[src/rtl/flag_unit.sv]
// Processor flag register with a small LIFO save stack and a condition-code evaluator.
// COND is a pure function of CC and the registered flags.
module flag_unit #(
    parameter int DEPTH = 4
) (
    input  logic       CLK,
    input  logic       RESET,
    input  logic       SIGN_IN,
    input  logic       CARRY_IN,
    input  logic       ZERO_IN,
    input  logic       PARITY_IN,
    input  logic       LATCH,
    input  logic       LOAD,
    input  logic [3:0] LOAD_DATA,
    input  logic       PUSH,
    input  logic       POP,
    input  logic [3:0] CC,
    output logic [3:0] FLAGS,
    output logic       COND,
    output logic       EMPTY,
    output logic       FULL,
    output logic       ERR
);

    localparam int DW = $clog2(DEPTH + 1);
    localparam int AW = $clog2(DEPTH);

    logic [3:0]    flags_r;
    logic [DW-1:0] depth_r;
    logic          err_r;
    logic [3:0]    stack_r [DEPTH];

    logic          push_only_s;
    logic          pop_only_s;
    logic          do_push_s;
    logic          do_pop_s;
    logic          err_set_s;
    logic          empty_s;
    logic          full_s;
    logic [AW-1:0] wr_idx_s;
    logic [AW-1:0] top_idx_s;
    logic [3:0]    top_s;
    logic [3:0]    flags_next_s;
    logic [DW-1:0] depth_next_s;

    // Condition evaluation over flags {S,C,Z,P}
    function automatic logic cond_eval(input logic [3:0] cc, input logic [3:0] f);
        logic s;
        logic c;
        logic z;
        logic p;
        logic r;
        s = f[3];
        c = f[2];
        z = f[1];
        p = f[0];
        case (cc)
            4'd0:    r = 1'b1;
            4'd1:    r = z;
            4'd2:    r = ~z;
            4'd3:    r = c;
            4'd4:    r = ~c;
            4'd5:    r = s;
            4'd6:    r = ~s;
            4'd7:    r = p;
            4'd8:    r = ~p;
            4'd9:    r = s ^ p;
            4'd10:   r = ~(s ^ p);
            4'd11:   r = ~c & ~z;
            4'd12:   r = c | z;
            4'd13:   r = ~z & ~(s ^ p);
            4'd14:   r = z | (s ^ p);
            4'd15:   r = 1'b0;
            default: r = 1'b0;
        endcase
        return r;
    endfunction

    assign empty_s     = (depth_r == DW'(0));
    assign full_s      = (depth_r == DW'(DEPTH));
    // Simultaneous PUSH and POP cancel each other and never raise an error
    assign push_only_s = PUSH & ~POP;
    assign pop_only_s  = POP & ~PUSH;
    assign do_push_s   = push_only_s & ~full_s;
    assign do_pop_s    = pop_only_s & ~empty_s;
    assign err_set_s   = (push_only_s & full_s) | (pop_only_s & empty_s);
    assign wr_idx_s    = depth_r[AW-1:0];
    assign top_idx_s   = AW'(depth_r - DW'(1));
    assign top_s       = stack_r[top_idx_s];

    // Next flag value and stack depth
    always_comb begin
        flags_next_s = flags_r;
        depth_next_s = depth_r;
        if (do_pop_s) begin
            flags_next_s = top_s;
        end else if (LOAD) begin
            flags_next_s = LOAD_DATA;
        end else if (LATCH) begin
            flags_next_s = {SIGN_IN, CARRY_IN, ZERO_IN, PARITY_IN};
        end else begin
            flags_next_s = flags_r;
        end
        if (do_push_s) begin
            depth_next_s = depth_r + DW'(1);
        end else if (do_pop_s) begin
            depth_next_s = depth_r - DW'(1);
        end else begin
            depth_next_s = depth_r;
        end
    end

    // Flag register, depth counter and sticky error
    always_ff @(posedge CLK or posedge RESET) begin
        if (RESET) begin
            flags_r <= 4'b0000;
            depth_r <= DW'(0);
            err_r   <= 1'b0;
        end else begin
            flags_r <= flags_next_s;
            depth_r <= depth_next_s;
            err_r   <= err_r | err_set_s;
        end
    end

    // Stack storage; entries above the depth pointer are unreachable, so no reset
    always_ff @(posedge CLK) begin
        if (do_push_s) begin
            stack_r[wr_idx_s] <= flags_r;
        end
    end

    assign FLAGS = flags_r;
    assign EMPTY = empty_s;
    assign FULL  = full_s;
    assign ERR   = err_r;
    assign COND  = cond_eval(CC, flags_r);

endmodule

[config.mk]
export PLATFORM = asap7
export DESIGN_NAME = flag_unit
export DESIGN_NICKNAME = d
export VERILOG_FILES = /design/src/rtl/flag_unit.sv
export SDC_FILE = /design/constraint.sdc
export NUM_CORES = 1
export LEC_CHECK = 0
export CORE_MARGIN = 1
export CORE_UTILIZATION = 52
export CORNER = TC
export DETAILED_ROUTE_END_ITERATION = 7
export DONT_BUFFER_PORTS = 1
export GPL_TIMING_DRIVEN = 0
export PLACE_DENSITY = 0.72
export SLEW_MARGIN = 20
export SYNTH_ARGS = -nofsm -noshare
export SYNTH_HDL_FRONTEND = slang
export SYNTH_SLANG_ARGS = --single-unit
[constraint.sdc]
# times in ps, capacitances in fF
create_clock -name CLK -period 540 [get_ports CLK]
set_input_delay 81 -clock CLK [delete_from_list [all_inputs] [get_ports CLK]]
set_output_delay 81 -clock CLK [all_outputs]
set_load 2 [all_outputs]
-- Yosys cells after proc, flatten, opt, wreduce, memory -nomap -nowiden
Memories as Yosys holds them, arrays and structs flattened.
Cells that the tools add are included.
- add/sub/neg operators: 2
- eq/ne operators: 16
- mux-type cells: 8
- bitwise operators: 22
- reduce and logical (&&, ||, !) cells: 4
- operator list (operator ; count):
    == test 4 bit (second input constant) ; 8
    == test 4 x 3 -> 1 bit (second input constant) ; 4
    case mux 1 bit (16 select lines) ; 1
    two-way mux 4 bit ; 3
    inverter 1 bit ; 9
    bitwise AND 1 bit ; 8
    == test 4 x 2 -> 1 bit (second input constant) ; 2
    two-way mux 3 bit ; 2
    == test 4 x 1 -> 1 bit (second input constant) ; 1
    zero test 4 bit ; 1
    OR 1 bit ; 4
    adder 3 x 1 -> 3 bit (second input constant) ; 1
    == test 3 bit (second input constant) ; 1
    zero test 3 bit ; 1
    nonzero test 3 bit ; 1
    subtractor 3 x 1 -> 3 bit (second input constant) ; 1
    two-way mux 1 bit ; 2
    nonzero test 2 bit ; 1
    bitwise XOR 1 bit ; 1
- flip-flop bits (word level): 8
- RAM bits: 16
- input port bits: 18
- output and inout port bits: 8
- word-level logic and storage cells: 56
- memories: 1
- memory list (memory ; words ; bits a word ; rd ports ; clocked after Yosys merged registers in ; wr ports ; RTL line ; text):
    stack_r ; 4 ; 4 ; 1 ; 0 ; 1 ; 31 ; logic [3:0] stack_r [DEPTH];

-- Logic depth before layout (Yosys ltp)
Gate-level depths: netlist of the first run.
- depth after elaboration: 5
- mapped depth: 7
- gate-level depth less buffers: 5

-- Worst setup path after synthesis of the first run
OpenSTA, ideal clock, no wires.
- kind: flip-flop to output port
- from: register flags_r[3], in the netlist FLAGS[3]
- to: output port COND
- arrival time: 223.8 ps
- data required time: 459.0 ps
- slack: 235.2 ps
- stages on the path, launching flop included: 6
- buffers on the path: 0
- cell sequence: DFFASRHQNx1 > XNOR2x1 > AND5x1 > AO21x1 > AO21x1 > OR4x1
- longest elaborated chain between the ends: 4
- elaborated cells between the ends (all ways): 6
- classes of those cells: 1 x mux; 5 x bitwise
- ends and longest elaborated chain (item ; RTL line ; text):
    from (decl) ; 28 ; logic [3:0] flags_r;
    from (signal assigned) ; 120 ; flags_r <= flags_next_s;
    bitwise XOR 1 bit ; -- ;
    inverter 1 bit ; 68, 71 ;
    bitwise AND 1 bit ; 71 ; 4'd13: r = ~z & ~(s ^ p);
    case mux 1 bit (16 select lines) * ; 57 ; case (cc)
    to (decl) ; 19 ; output logic COND,
Every way passes the cells marked *; elsewhere a longest branch is shown, timed or not.

-- Worst setup path after layout of the first run
Ends and elaborated chain as after synthesis.

==> reports/qor.yml, run 1 <==
outcome: "finished, final reports clean"
ys_types: 24
postCtsResizedCells: 0
ys_seq_elements: 24
synth_cells: 179
worstPathArrival_ps: 304
place_hpwl_um: 314.3
skew_ps: 4.250
worst_pin_slew_ps: 76.85
slew_violations: 0
r2r_cells: 7
worstSetupPathType: "reg -> out"
cts_buffers: 3
period_minus_slack_ps: 385.0
max_slew_margin: 0.7598
cts.clk_slew.worst_paths_ps: 42
cts_setup_buffers: 0
multiInputGateArea_um2: 11.71
crit_family: "flip-flops"
syn_avg_cell_area_um2: 0.1197
start_kind: "register"
power_frac_comb: 0.508
num_rows: 23
grt_pass1_wl_um: 650
wire_per_inst_um: 1.691
critPathBufInv: 0
hold_viol: 0
slowest_stage: "DFFASRHQNx1"
die_w_um: 8.417
grt_max_degree: 14
drtAntennaViolNets: 0
ys_seq_area_frac: 0.3594
yosysWarningCount: 1
netlist.area_leader.share: 0.2178
setup_viol: 0
port_buffers: 0
critPathMaxFanout: 5
reg2reg_from: "depth_r[0]$_DFFE_PP0P_"
power.internal_uw: 168.4
drt_first_pass_iters: 3
core_region_area_um2: 39.57
tritoncts: "done"
overflow: 0
worstSetupEndpointType: "output pin"
cts_hold_buffers: 0
synth_area_leader_cell: "DFFHQNx1"
gr-usage-all-layers: 0.07251
finalWirelength_um: 399
cpMostUsedCell: "AO21x1"
regToRegSetupSlack_ps: 284
viasPerCell: 6.597
pwr_density_cell_nw_per_um2: 11290
synth_area_um2: 21.42
fill_cells: 210
vdd_ir_drop_max_uv: 2920
setup_tns_ps: 0
p_switching_uw: 95.67
area_growth_pct: 9.258
synthTopCellsByArea: "DFFHQNx1 (22%), DFFASRHQNx1 (14%), AO21x1 (11%), OA21x2 (9.1%), NAND2x1 (8.6%)"
route.detailed.drc: 0
die_area_um2: 70.85
h-tree-depth: 1
n_antenna_cell: 0
worst-path-stages: 5
dpl_cell_area_um2: 23.07
critPathRequiredTime_ps: 459
pre_cts_ws_ps: 220.3
hp-class: "in -> async"
die_h_um: 8.417
leakage_uw: 0.01688
path_cells: "XNOR2x1 -> AND5x1 -> AO21x1 -> AO21x1 -> OR4x1"
drive_gt1_frac: 0.2789
timing.max_cap.violations: 0
clkPwrFrac: 0.095
final_area_um2: 23.40
place.gp.congestion: 0.4953
finalCritPeriodShare: 0.7130
timing.rr.end: "stack_r[1][2]$_DFFE_PP_"
max_stage_delay_ps: 92
start_util: 0.5413
fin_nets: 209
seqCellArea_um2: 7.698
grt_pass1_vias: 1524
cts_sinks: 24
p_seq_frac: 0.397
fin_ws_ps: 155.0
dr_total_vias: 1557
cts_root_buf: "BUFx2"
rsz0062_at_grt: "false"
max_freq_mhz: 2597
insertion_delay_ps: 49
switching_share: 0.3622
drtIter0Drc: 32
cts_buffer_depth: 2
io_pins: 26
==> sequential cells by signal, summed over array words and instances (netlist names) <==
name / flops
stack_r: 16
FLAGS: 4
ERR: 1
depth_r: 3
==> cells in the mapped netlist <==
master and count:
DFFASRHQNx1 8, BUFx6f 3, BUFx2 5, AOI21x1 2
NOR2x1 10, NAND2x1 21, XOR2x2 1, AND5x1 2
XNOR2x1 1, OA211x2 10, INVx2 2, BUFx3 1
AND3x1 6, AND4x1 2, OA21x2 19, OR3x1 9
AOI211x1 2, INVx1 22, AO21x1 26, AND2x2 8
OR4x1 1, DFFHQNx1 16, AO221x1 1, TIEHIx1 1
==> routing by layer <==
metal,part of all wire,track usage,wire length [um],vias to the layer above
M7,0,0,0,-
M6,0,0,0,0
M5,0.043,0.02520,17,0
M4,0.090,0.02821,36,17
M3,0.49,0.1459,195,91
M2,0.37,0.1556,148,833
M1,-,-,-,616
==> cell usage in the layout (no fill, tap or decap) <==
cell and n:
OA21x2 19, INVx2 2, INVx1 22, AOI211x1 2
OA211x2 10, AOI21x1 2, DFFHQNx1 16, NOR2x1 10
AO21x1 26, BUFx3 1, XNOR2x1 1, AND2x2 8
AO221x1 1, BUFx4f 1, BUFx2 8, AND3x1 6
OR3x1 9, XOR2x2 1, DFFASRHQNx1 8, NAND2x1 21
TIEHIx1 8, OR4x1 1, AND4x1 2, BUFx6f 3
AND5x1 2
==> worst max-delay path by stage <==
stage	startpoint	endpoint	slack (ps)
6_report	FLAGS[3]$_DFFE_PP0P_	COND	155
5_1_grt	FLAGS[3]$_DFFE_PP0P_	COND	150
4_1_cts	FLAGS[3]$_DFFE_PP0P_	COND	158
3_5_place_dp	FLAGS[3]$_DFFE_PP0P_	COND	220
3_3_place_gp	FLAGS[3]$_DFFE_PP0P_	COND	224
2_1_floorplan	FLAGS[3]$_DFFE_PP0P_	COND	235
==> cell families (layout without fill, tap and decap cells) <==
group | count (synthesis) | count (layout) | share of synthesized area
buffers and inverters | 33 | 37 | 0.09190
AND/OR/NAND/NOR | 59 | 59 | 0.2457
other | 1 | 8 | 0.002042
AO/OA/AOI/OAI | 60 | 60 | 0.2852
XOR/XNOR | 2 | 2 | 0.01566
flip-flops | 24 | 24 | 0.3594
==> power groups by stage <==
| stage | Clock, uW | Sequential, uW | Combinational (uW) |
|---|---|---|---|
| after global routing | 26.5 | 106 | 141 |
| after CTS | 25.4 | 105 | 134 |
| after floorplan | 0 | 105 | 122 |
| after global placement | 0 | 107 | 132 |
| final | 25.2 | 105 | 134 |
| after detailed placement | 0 | 107 | 134 |
==> layout make-up <==
cell class / instances / share of cell area
inverter: 24 / 0.04611
multi-input combinational: 121 / 0.5003
tie: 8 / 0.01495
tap: 46 / 0.05732
sequential: 24 / 0.3290
clock buffer: 4 / 0.01433
buffer: 9 / 0.03801
==> worst reg2reg max path: cells and delay by family, from the launching register on <==
family	cells	stage delay [ps]
simple gates	3	83
buf+inv	3	72
flops	1	67
compound gates	1	24
==> stage by stage <==
step / hold slack, ps / utilization / cells / total power [uW]
after global routing: 16.63 / 0.5914 / 236 / 273.2
after global placement: 67.85 / 0.5829 / 232 / 238.8
after detailed placement: 67.72 / 0.5829 / 232 / 240.8
after CTS: 18.64 / 0.5914 / 236 / 264.4
final: 18.14 / 0.5914 / 236 / 264.1
after floorplan: 66.07 / - / 186 / 227.2
Power figures use the tool's default switching activity.
==> run 2, diff against run 1 <==
==> constraint.sdc (replaced) <==
# times in ps, capacitances in fF
create_clock -name CLK -period 397 [get_ports CLK]
set_input_delay 59.55 -clock CLK [delete_from_list [all_inputs] [get_ports CLK]]
set_output_delay 59.55 -clock CLK [all_outputs]
set_load 2 [all_outputs]
==> reports/qor.yml, run 2 (synthesized netlist as in run 1, its figures left out) <==
die_h_um: 8.417  # unchanged
grt_max_degree: 14  # unchanged
pre_cts_ws_ps: 98.72  # was 220.3 ps
cts_buffer_depth: 2  # unchanged
worstSetupPathType: "reg -> out"  # unchanged
period_minus_slack_ps: 363.3
critPathRequiredTime_ps: 337  # was 459 ps
worstSetupEndpointType: "output pin"  # unchanged
wire_per_inst_um: 1.679  # was 1.691 um
finalWirelength_um: 398  # was 399 um
setup_viol: 0  # unchanged
pwr_density_cell_nw_per_um2: 15300  # was 11290 nW/um2
insertion_delay_ps: 49  # about the same
drive_gt1_frac: 0.2827  # was 0.2789
cts.clk_slew.worst_paths_ps: 41  # was 42 ps
cts_root_buf: "BUFx2"  # unchanged
finalCritPeriodShare: 0.9151
port_buffers: 0  # unchanged
skew_ps: 4.126  # was 4.250 ps
cts_buffers: 3  # unchanged
n_antenna_cell: 0  # unchanged
worstPathArrival_ps: 304  # about the same
grt.m3_usage: 0.1459  # unchanged
hp-class: "in -> async"  # unchanged
viasPerCell: 6.565  # was 6.597
max_slew_margin: 0.7600  # was 0.7598
cts_sinks: 24  # unchanged
num_rows: 23  # unchanged
drtAntennaViolNets: 0  # unchanged
outcome: "finished, final reports clean"  # unchanged
final_cell_mix: "AO21x1 (26), INVx1 (22), NAND2x1 (21)"  # unchanged
final_common_cell: "AO21x1"  # unchanged
die_w_um: 8.417  # unchanged
max_freq_mhz: 2752
gr-usage-all-layers: 0.07283  # was 0.07251
postCtsResizedCells: 0  # unchanged
core_region_area_um2: 39.57  # unchanged
leakage_uw: 0.01694  # was 0.01688 uW
top_usage_layer: "M2"  # unchanged
overflow: 0  # unchanged
rsz0062_at_grt: "false"  # unchanged
drtIter0Drc: 49  # was 32
start_kind: "register"  # unchanged
place_hpwl_um: 314.3  # unchanged
critPathMaxFanout: 5  # unchanged
slew_violations: 0  # unchanged
vdd_ir_drop_max_uv: 3970  # was 2920 uV
h-tree-depth: 1  # unchanged
tritoncts: "done"  # unchanged
place.gp.congestion: 0.4953  # unchanged
fin_nets: 210  # was 209
hold_viol: 0  # unchanged
route.detailed.drc: 0  # unchanged
m2_usage: 0.1572  # was 0.1556
grt_pass1_vias: 1529  # was 1524
area_growth_pct: 9.598  # was 9.258%
start_util: 0.5413  # unchanged
grt_pass1_wl_um: 652  # was 650 um
largest_register: "stack_r"  # unchanged
final_core_util: 0.5932  # was 0.5914
die_area_um2: 70.85  # unchanged
dpl_cell_area_um2: 23.07  # unchanged
drt_first_pass_iters: 3  # unchanged
timing.max_cap.violations: 0  # unchanged
fin_ws_ps: 33.69  # was 155.0 ps
io_pins: 26  # unchanged
largest_reg_flops: 16  # unchanged
final_area_um2: 23.47  # was 23.40 um2
dr_total_vias: 1556  # was 1557
grt_use_m4: 0.02821  # unchanged
worst_pin_slew_ps: 76.81  # was 76.85 ps
setup_tns_ps: 0  # unchanged
## run 2: path summary, 6_finish.rpt
| path | to | cells after the start | start | slack, ps |
|---|---|---|---|---|
| hold reg to reg | stack_r[0][1]$_DFFE_PP_ | 2 | stack_r[0][1]$_DFFE_PP_ | 66 |
| setup / recovery | COND | 5 | FLAGS[3]$_DFFE_PP0P_ | 34 |
| setup reg to reg | stack_r[1][2]$_DFFE_PP_ | 7 | depth_r[0]$_DFFE_PP0P_ | 141 |
| hold / removal | depth_r[1]$_DFFE_PP0P_ | 2 | RESET | 14 |
| min in group CLK | FLAGS[2]$_DFFE_PP0P_ | 2 | LOAD_DATA[2] | 34 |
| max in group asynchronous | FLAGS[0]$_DFFE_PP0P_ | 2 | RESET | 363 |
## run 2: final cells by class
class	instances	area, um2
Inverter	24	1.079
Buffer	9	0.8894
Tap cell	46	1.341
Fill cell	211	16.10
Multi-Input combinational cell	121	11.71
Tie cell	8	0.3499
Sequential cell	24	7.698
Timing Repair Buffer	1	0.07290
Clock buffer	4	0.3353
## run 2: what timing repair did
action,in CTS,in global routing
endpoints found under the hold margin,8,0
endpoints found under the setup margin,0,0
setup buffers,0,0
hold buffers,1,0
## run 2: metrics by stage
stage | cells | power, uW | hold WS, ps
floorplan | 186 | 309.1 | 55.13
global placement | 232 | 324.8 | 58.26
detailed placement | 232 | 327.5 | 58.87
CTS | 237 | 359.8 | 14.42
global route | 237 | 371.9 | 12.67
finish | 237 | 359.3 | 13.75
## run 2: layer usage
layer	share of wire	up-vias	routed length [um]
M1	-	618	-
M5	0.043	0	17
M2	0.37	835	147
M7	0	-	0
M6	0	0	0
M4	0.090	17	36
M3	0.49	86	197
## run 2: critical path, cell delays in order, from the launching register on
cell         delay, ps
DFFASRHQNx1         92
XNOR2x1             40
AND5x1              34
AO21x1              22
AO21x1              23
OR4x1               43
## run 2: where the power goes
group | internal, uW | total, uW | switching (uW)
combinational | 95.0 | 183 | 87.7
sequential | 122 | 142 | 20.5
clock | 12.4 | 34.2 | 21.8
total | 229 | 359 | 130
==> run 3, diff against run 2 <==
--- a/config.mk
+++ b/config.mk
@@ -12,6 +12,7 @@
 export DONT_BUFFER_PORTS = 1
 export GPL_TIMING_DRIVEN = 0
 export PLACE_DENSITY = 0.72
+export RECOVER_POWER = 100
 export SLEW_MARGIN = 20
 export SYNTH_ARGS = -nofsm -noshare
 export SYNTH_HDL_FRONTEND = slang
==> reports/qor.yml, run 3 (synthesized netlist as in run 1, its figures left out) <==
outcome: "finished, final reports clean"  # unchanged
insertion_delay_ps: 49  # about the same
max_stage_delay_ps: 63  # was 92 ps
postCtsResizedCells: 0  # unchanged
fill_cells: 216  # was 211
worstSetupPathType: "reg -> out"  # unchanged
route.detailed.drc: 0  # unchanged
p_seq_frac: 0.403  # was 0.396
max_slew_margin: 0.7603  # was 0.7600
cts_buffer_depth: 2  # unchanged
seqCellArea_um2: 7.698  # unchanged
rsz0062_at_grt: "false"  # unchanged
area_growth_pct: 8.373  # was 9.598%
hold_viol: 0  # unchanged
die_w_um: 8.417  # unchanged
crit_family: "simple AND/OR/NAND/NOR gates"  # was flip-flops
largest_reg_flops: 16  # unchanged
die_h_um: 8.417  # unchanged
slew_violations: 0  # unchanged
worst_pin_slew_ps: 76.70  # was 76.81 ps
io_pins: 26  # unchanged
placed_cells: 232  # unchanged
dr_total_vias: 1553  # was 1556
place_hpwl_um: 314.3  # unchanged
drt_first_pass_iters: 3  # unchanged
pwr_density_cell_nw_per_um2: 15150  # was 15300 nW/um2
num_rows: 23  # unchanged
grt_pass1_wl_um: 652  # unchanged
p_switching_uw: 128.3  # was 130.0 uW
core_region_area_um2: 39.57  # unchanged
hp-class: "in -> async"  # unchanged
setup_viol: 0  # unchanged
die_area_um2: 70.85  # unchanged
clkPwrFrac: 0.097  # was 0.095
gr-usage-all-layers: 0.07283  # unchanged
final_common_cell: "AO21x1"  # unchanged
finalCritPeriodShare: 0.9156  # was 0.9151
place.gp.congestion: 0.4953  # unchanged
period_minus_slack_ps: 363.5  # was 363.3 ps
cpMostUsedCell: "AO21x1"  # unchanged
wire_per_inst_um: 1.671  # was 1.679 um
largest_register: "stack_r"  # unchanged
drive_gt1_frac: 0.2723  # was 0.2827
path_cells: "BUFx2 -> XNOR2x1 -> AND5x1 -> AO21x1 -> AO21x1 -> OR4x1"  # was XNOR2x1 -> AND5x1 -> AO21x1 -> AO21x1 -> OR4x1
worstSetupEndpointType: "output pin"  # unchanged
final_cell_mix: "AO21x1 (26), INVx1 (24), NAND2x1 (21)"  # was AO21x1 (26), INVx1 (22), NAND2x1 (21)
drtIter0Drc: 49  # unchanged
port_buffers: 0  # unchanged
power.internal_uw: 223.3  # was 229.2 uW
skew_ps: 3.981  # was 4.126 ps
n_antenna_cell: 0  # unchanged
worstPathArrival_ps: 304  # about the same
cts_root_buf: "BUFx2"  # unchanged
h-tree-depth: 1  # unchanged
leakage_uw: 0.01641  # was 0.01694 uW
cts_sinks: 24  # unchanged
multiInputGateArea_um2: 11.71  # unchanged
critPathRequiredTime_ps: 337  # about the same
setup_tns_ps: 0  # unchanged
timing.hold.ws_ps: 13.84  # was 13.75 ps
vdd_ir_drop_max_uv: 3926  # was 3970 uV
cts_buffers: 3  # unchanged
critPathMaxFanout: 7  # was 5
start_util: 0.5413  # unchanged
finalNonFillerCells: 237  # unchanged
max_freq_mhz: 2751  # was 2752 MHz
power_frac_comb: 0.499  # was 0.509
fin_nets: 210  # unchanged
critPathBufInv: 1  # was 0
overflow: 0  # unchanged
finalWirelength_um: 396  # was 398 um
grt_pass1_vias: 1529  # unchanged
timing.max_cap.violations: 0  # unchanged
viasPerCell: 6.553  # was 6.565
start_kind: "register"  # unchanged
grt_max_degree: 14  # unchanged
slowest_stage: "DFFASRHQNx1"  # unchanged
tritoncts: "done"  # unchanged
cts.clk_slew.worst_paths_ps: 41  # about the same
switching_share: 0.3650  # was 0.3619
drtAntennaViolNets: 0  # unchanged
[run 3: cell types whose count changed in the layout (fill, tap and decap cells not counted)]
cell	change
BUFx2	+4
BUFx3	-1
BUFx6f	-3
INVx1	+2
INVx2	-2
[run 3: final cells by class]
| cell class | instances | area share |
|---|---|---|
| clock buffers | 4 | 0.01445 |
| flip-flops and latches | 24 | 0.3317 |
| repair buffers | 1 | 0.003141 |
| inverters | 24 | 0.04523 |
| tie cells | 8 | 0.01508 |
| plain buffers | 9 | 0.02827 |
| multi-input cells | 121 | 0.5044 |
| well taps | 46 | 0.05779 |
[run 3: stage by stage]
stage / area [um2] / total power (uW) / worst slack (ps) / utilization
after floorplan: 21.72 / 309.1 / 113.6 / -
after global placement: 23.07 / 324.8 / 102.0 / 0.5829
after detailed placement: 23.07 / 327.5 / 98.72 / 0.5829
after CTS: 23.47 / 359.8 / 36.11 / 0.5932
after global routing: 23.21 / 364.1 / 25.81 / 0.5866
final: 23.21 / 351.6 / 33.52 / 0.5866
[run 3: worst paths after layout]
kind / from / endpoint / slack (ps) / depth (start not counted)
hold reg to reg: stack_r[0][1]$_DFFE_PP_ / stack_r[0][1]$_DFFE_PP_ / 66 / 2
hold / removal: RESET / depth_r[1]$_DFFE_PP0P_ / 14 / 2
max in group asynchronous: RESET / ERR$_DFF_PP0_ / 363 / 2
setup reg to reg: depth_r[0]$_DFFE_PP0P_ / stack_r[1][2]$_DFFE_PP_ / 108 / 7
setup / recovery: FLAGS[0]$_DFFE_PP0P_ / COND / 34 / 6
min in group CLK: LOAD_DATA[2] / FLAGS[2]$_DFFE_PP0P_ / 34 / 2
[run 3: power by group through the flow]
| stage | Combinational (uW) | Sequential (uW) | Clock, uW |
|---|---|---|---|
| floorplan | 166 | 143 | 0 |
| global placement | 179 | 146 | 0 |
| global route | 184 | 144 | 36.2 |
| CTS | 183 | 143 | 34.6 |
| finish | 176 | 142 | 34.3 |
| detailed placement | 182 | 146 | 0 |
[run 3: timing repair]
action                                 in CTS  in global routing
hold buffers                                1                  0
endpoints found under the hold margin       8                  0
setup buffers                               0                  0
[run 3: metal layers]
layer | track usage | wire length [um]
M2 | 0.1572 | 146
M6 | 0 | 0
M3 | 0.1459 | 195
M4 | 0.02821 | 38
M5 | 0.02520 | 17
M7 | 0 | 0
[run 3: worst register-to-register path, stage by stage, from the launching register on]
cell and delay (ps):
DFFASRHQNx1 62, BUFx2 35, INVx1 37, AND3x1 34
BUFx2 31, NAND2x1 36, NAND2x1 22, OA21x2 24
